[src/rtl/fibonacci_index.sv]
// rtl/fibonacci_index.sv - Fibonacci index finder: returns the index of f_in, or its floor index on a miss
// Optional build macro FIBONACCI_INDEX_NEAREST_EN: a miss reports the index of the nearest Fibonacci number
// (ties resolve to the lower index) instead of the floor index.
module fibonacci_index #(
   parameter int W  = 20,
   parameter int IW = 5
) (
   input  logic          clk,
   input  logic          rst,
   input  logic          start,
   input  logic [W-1:0]  f_in,
   output logic          ready,
   output logic          done_tick,
   output logic [IW-1:0] idx,
   output logic          is_fib
);

   typedef enum logic [1:0] {
      S_IDLE = 2'd0,
      S_OP   = 2'd1,
      S_DONE = 2'd2
   } state_t;

   state_t        state_q,  state_d;
   logic [W-1:0]  target_q, target_d;
   logic [W:0]    t0_q,     t0_d;
   logic [W:0]    t1_q,     t1_d;
   logic [IW-1:0] n_q,      n_d;
   logic [IW-1:0] idx_q,    idx_d;
   logic          is_fib_q, is_fib_d;

   // Target widened to the running-term width so comparisons never truncate t1
   logic [W:0]    target_ext;
   logic [IW-1:0] miss_idx;

   assign target_ext = {1'b0, target_q};

`ifdef FIBONACCI_INDEX_NEAREST_EN
   // On a miss t0 < target < t1, so both distances are positive; a tie picks the lower index
   logic [W:0] d_lo;
   logic [W:0] d_hi;
   assign d_lo     = target_ext - t0_q;
   assign d_hi     = t1_q - target_ext;
   assign miss_idx = (d_hi < d_lo) ? n_q : (n_q - 1'b1);
`else
   // Floor index: t1 overshot, so the previous term is the largest one below target
   assign miss_idx = n_q - 1'b1;
`endif

   // Next-state and datapath: one Fibonacci step or one termination decision per OP cycle
   always_comb begin
      state_d  = state_q;
      target_d = target_q;
      t0_d     = t0_q;
      t1_d     = t1_q;
      n_d      = n_q;
      idx_d    = idx_q;
      is_fib_d = is_fib_q;
      case (state_q)
         S_IDLE: begin
            if (start) begin
               target_d = f_in;
               t0_d     = '0;
               t1_d     = {{W{1'b0}}, 1'b1};
               n_d      = {{(IW-1){1'b0}}, 1'b1};
               state_d  = S_OP;
            end
         end
         S_OP: begin
            if (target_q == '0) begin
               idx_d    = '0;
               is_fib_d = 1'b1;
               state_d  = S_DONE;
            end else if (t1_q == target_ext) begin
               idx_d    = n_q;
               is_fib_d = 1'b1;
               state_d  = S_DONE;
            end else if (t1_q > target_ext) begin
               idx_d    = miss_idx;
               is_fib_d = 1'b0;
               state_d  = S_DONE;
            end else begin
               t0_d = t1_q;
               t1_d = t0_q + t1_q;
               n_d  = n_q + 1'b1;
            end
         end
         S_DONE: begin
            state_d = S_IDLE;
         end
         default: begin
            state_d = S_IDLE;
         end
      endcase
   end

   // State and result registers; reset aborts any request in flight
   always_ff @(posedge clk or negedge rst) begin
      if (!rst) begin
         state_q  <= S_IDLE;
         target_q <= '0;
         t0_q     <= '0;
         t1_q     <= '0;
         n_q      <= '0;
         idx_q    <= '0;
         is_fib_q <= 1'b0;
      end else begin
         state_q  <= state_d;
         target_q <= target_d;
         t0_q     <= t0_d;
         t1_q     <= t1_d;
         n_q      <= n_d;
         idx_q    <= idx_d;
         is_fib_q <= is_fib_d;
      end
   end

   assign ready     = (state_q == S_IDLE);
   assign done_tick = (state_q == S_DONE);
   assign idx       = idx_q;
   assign is_fib    = is_fib_q;

endmodule
[config.mk]
export PLATFORM = ihp-sg13g2
export DESIGN_NAME = fibonacci_index
export DESIGN_NICKNAME = d
export VERILOG_FILES = /design/src/rtl/fibonacci_index.sv
export SDC_FILE = /design/constraint.sdc
export NUM_CORES = 1
export LEC_CHECK = 0
export ABC_AREA = 0
export BUFFER_PORTS_ARGS = -buffer_cell sg13g2_buf_4
export CORE_MARGIN = 35
export CORE_UTILIZATION = 45
export DETAILED_ROUTE_END_ITERATION = 16
export GPL_TIMING_DRIVEN = 0
export MAX_ROUTING_LAYER = Metal4
export SETUP_SLACK_MARGIN = 0.05
export SYNTH_ARGS = -nofsm -noshare
export SYNTH_HDL_FRONTEND = slang
export SYNTH_SLANG_ARGS = --single-unit
export TNS_END_PERCENT = 30
[constraint.sdc]
create_clock -name clk -period 4.7 [get_ports clk]
set_input_delay 0.94 -clock clk [delete_from_list [all_inputs] [get_ports clk]]
set_output_delay 0.94 -clock clk [all_outputs]
set_load 0.03 [all_outputs]
After elaboration in Yosys (flattened, before gate mapping)
Cells that the tools add are included.

word-level totals
  output and inout bits = 8
  flip-flop bits (word level) = 75
  input bits = 23

operators by class
  reductions and logical operators = 8
  $lt $le $gt $ge = 1
  eq/ne operators = 8
  $add $sub $neg = 3
  muxes and demuxes = 26

operators by type and width
  kind                 number
  $mux 21              8
  $pmux 21 s2          2
  $mux 5               7
  $add 21x21->21       1
  $eq 21x20->1         1
  $gt 21x20->1         1
  $logic_not 20->1     1
  $pmux 5 s2           1
  $mux 2               4
  $ne 2x2->1 const B   4
  $reduce_and 2->1     3
  $add 5x1->5 const B  1
  $reduce_and 5->1     1
  $sub 5x1->5 const B  1
  $ne 4x4->1 const B   1
  $pmux 2 s2           1
  $mux 1               3
  $reduce_bool 3->1    1
  $eq 2x1->1 const B   1
  $eq 2x2->1 const B   1
  $logic_not 2->1      1
  $reduce_bool 2->1    1

Depth between registers and ports, before layout
  depth after elaboration = 5
  gate-level depth with buffers = 15
  depth with buffers taken out = 11

Least setup slack after synthesis
Ideal clock, no wire load.

  kind = input to register
  from = input start
  to = register t0_q[5]
  setup slack = 3.010 ns
  stages = 8
  required time = 4.573 ns
  arrival time = 1.563 ns
  cell sequence = nand2_1 -> buf_1 -> and2_1 -> buf_8 -> inv_8 -> buf_4 -> nand3_1 -> o21ai_1

on the way
  word-level cells in the longest chain between the ends = 2

RTL lines
  item                               RTL line  text
  start: declaration                 10        input logic start,
  $ne 2x2->1 (no source line)        --
  $reduce_and 5->1 (no source line)  --
  end signal: assignment             110       t0_q <= t0_d;
  end: declaration                   26        logic [W:0] t0_q, t0_d;

Every way passes these cells.
A chain may end at the register's enable or synchronous reset.

Worst setup path after layout
  from = register t1_q[13]
  to = register t0_q[1]

on the way
  word-level cells in the longest chain between the ends = 3
  elaborated cells between the ends (all ways) = 5

RTL lines
  item                                                 RTL line  text
  start: declaration                                   27        logic [W:0] t1_q, t1_d;
  start signal: assignment                             111       t1_q <= t1_d;
  $gt 21x20->1 / $eq 21x20->1 (equally long branches)  78, 74
  $ne 2x2->1 (no source line)                          --
  $reduce_and 5->1 (no source line) (*)                --

Mark *: on every way between the ends. The rest lies on a longest branch, timed or not.

==> results.sh <==
export IMPL_outcome="finished with violations"
export IMPL_failed_checks="fanout limit"
export IMPL_hold_start="idx[0]$_DFFE_PN0P_"
export IMPL_required_ns=4.85
export IMPL_grt_max_degree=17
export IMPL_min_path_type="reg -> reg"
export IMPL_p_per_area_nw_per_um2=344.1
export IMPL_die_w_um=210.4
export IMPL_fin_skew_ns=0.02121
export IMPL_antenna_cells=0
export IMPL_grt_pass1_wl_um=30590
export IMPL_post_cts_setup_buffers=0
export IMPL_setup_violations=0
export IMPL_antenna_found_initial=0
export IMPL_drt_iter0_markers=238
export IMPL_numClockSinks=75
export IMPL_synth_cell_type_count=38
export IMPL_io_buffer_count=30
export IMPL_overflow=0
export IMPL_h_tree_depth=4
export IMPL_whs_path_depth=2
export IMPL_grt_pass1_vias=4449
export IMPL_fin_area_um2=10340
export IMPL_maxCapViolCount=0
export IMPL_register_area_um2=3674
export IMPL_p_leak_nw=615.8
export IMPL_drtPass1Iterations=4
export IMPL_fin_setup_tns_ns=0
export IMPL_fillers=1062
export IMPL_period_share_pct=62.69
export IMPL_syn_nets=602
export IMPL_use_metal3_pct=9.586
export IMPL_multiInputGateArea_um2=4347
export IMPL_drc=0
export IMPL_io_pins=31
export IMPL_crit_path_start_kind="register"
export IMPL_die_area_um2=44290
export IMPL_antenna_left=0
export IMPL_clockBufferDepth=2
export IMPL_yosysWarningCount=1
export IMPL_grt_usage_pct=8.269
export IMPL_use_metal2_pct=14.88
export IMPL_rsz0062_at_grt="false"
export IMPL_postCtsHoldBufs=0
export IMPL_cts_inserted_buffers=17
export IMPL_routed_wirelength_um=19820
export IMPL_timing_rr_start="t1_q[13]$_DFFE_PN0P_"
export IMPL_start_util_pct=46.54
export IMPL_postSynthAreaPerCell_um2=15.33
export IMPL_final_common_cell="o21ai_1"
export IMPL_synthCells=579
export IMPL_top_usage_layer="Metal2"
export IMPL_final_cell_mix="84 x o21ai_1, 75 x dfrbpq_1, 49 x buf_1, 49 x inv_1, 44 x buf_4"
export IMPL_drv_fanout=1
export IMPL_crit_arrival_ns=3.10
export IMPL_taps=0
export IMPL_fmax_mhz=339.4
export IMPL_slew_violations=0
export IMPL_vias=4404
export IMPL_yosysSeqAreaShare_pct=41.40
export IMPL_wl_per_cell_um=29.76
export IMPL_fin_nets=686
export IMPL_syn_area_um2=8876
export IMPL_tightestPinTransition_ns=0.3295
export IMPL_core_um2=19070
export IMPL_critical_path_class="reg -> reg"
export IMPL_place_area_um2=9566
export IMPL_cts_tree="done"
export IMPL_peakVddDrop_v=0.006498
export IMPL_worstSetupStartpoint="t1_q[13]$_DFFE_PN0P_"
export IMPL_period_needed_ns=2.947
export IMPL_cts_resized=0
export IMPL_viasPerCell=6.613
export IMPL_dp_hpwl_um=15480
export IMPL_end_kind="register"
export IMPL_hold_violations=0
export IMPL_clk_latency_ns=0.31
export IMPL_clk_pin_slew_worst_paths_ns=0.03
export IMPL_drive_above_1_share_pct=12.91
export IMPL_die_h_um=210.4
export IMPL_row_count=36
export IMPL_r2r_cells=18
export IMPL_root_buffer="buf_8"
export IMPL_use_metal4_pct=0
export IMPL_relSlewSlack_pct=86.86
export IMPL_ys_ff_latch=75
export IMPL_place_gp_congestion=0.6081
export IMPL_syn_to_final_growth_pct=16.52
export IMPL_cp_max_fo=8
-- sequential cells by signal, indices dropped and copies added (netlist names) --
name / flops
t0_q: 21
t1_q: 21
target_q: 20
idx: 5
n_q: 5
state_q: 2
is_fib: 1
-- critical path: stages (launching register included) --
cell      delay (ns)
dfrbpq_1        0.18
buf_4           0.09
buf_1           0.15
xor2_1          0.16
nor4_2          0.23
nand4_1         0.22
o21ai_1         0.15
a21oi_1         0.15
nand4_1         0.08
and3_1          0.13
buf_4           0.10
and2_1          0.11
buf_8           0.08
buf_1           0.28
inv_8           0.06
buf_1           0.18
buf_4           0.13
buf_1           0.18
o21ai_1         0.13
-- metal layers --
metal | share of wire, % | wire length [µm]
Metal2 | 53 | 10440
Metal3 | 44 | 8696
Metal4 | 3.4 | 680
Metal5 | 0 | 0
-- cell usage after synthesis --
cell      instances  area (µm²)
o21ai_1          84       762.0
dfrbpq_1         75        3674
inv_1            44       239.5
nand2_1          32       232.2
nor2_1           32       232.2
nand3_1          30       272.2
a21oi_1          27       244.9
xnor2_1          25       362.9
mux2_1           23       417.3
nor3_1           21       190.5
nand2b_1         19       172.4
and2_1           17       154.2
nor2b_1          15       136.1
buf_1            14       101.6
buf_4            14       203.2
a21o_1           12       152.4
or3_1            11       139.7
nor4_1           10       108.9
xor2_1           10       145.2
buf_8             9       212.3
a22oi_1           8       86.79
nand4_1           8       87.09
and3_1            6       76.20
or2_1             6       54.43
a221oi_1          5       72.58
a21oi_2           3       43.55
buf_2             3       27.22
or4_1             3       43.55
and4_1            2       29.03
nor3_2            2       32.66
nor4_2            2       43.55
and4_2            1       16.33
buf_16            1       45.36
inv_2             1       7.258
inv_8             1       18.14
nand3b_1          1       12.70
or2_2             1       10.89
or3_2             1       14.52
-- cell type report --
type	instances	area share, %
multi-input cells	417	42.03
repair buffers	65	6.667
flip-flops and latches	75	35.53
clock buffers	17	7.246
inverters	46	2.561
clock inverters	5	0.2632
plain buffers	41	5.702
-- kinds of logic (layout without fill, tap and decap cells) --
group           Yosys count  after routing  synth area share (%)
compound gates          139            139                 15.35
simple gates            220            220                 23.20
flops                    75             75                 41.40
xor+xnor                 35             35                 5.724
buf+inv                  87            174                 9.628
mux                      23             23                 4.702
-- power breakdown --
part,internal (mW),switching [mW]
Sequential,1.20,0.152
Combinational,0.622,0.851
Clock,0.513,0.220
Total,2.33,1.22
-- per-stage QoR --
step                      hold WS (ns)  util [%]  worst slack (ns)  instances  total power, mW
after detailed placement        0.2958     50.15             1.845        644            2.811
final                           0.3061     54.22             1.753        666            3.558
after global routing            0.3115     54.22             1.567        666            3.746
after CTS                       0.3064     54.22             1.818        666            3.562
after floorplan                 0.2876         -             3.010        579            2.300
after global placement          0.2905     48.82             2.688        609            2.684
-- worst paths after layout --
path	to	slack, ns
worst max register to register	t0_q[1]$_DFFE_PN0P_	1.75
worst max-delay path	t0_q[1]$_DFFE_PN0P_	1.75
worst min-delay path	idx[0]$_DFFE_PN0P_	0.31
max in group asynchronous	target_q[1]$_DFFE_PN0P_	2.78
min in group asynchronous	t1_q[8]$_DFFE_PN0P_	1.15
worst min register to register	idx[0]$_DFFE_PN0P_	0.31
Power figures use the tool's default switching activity.
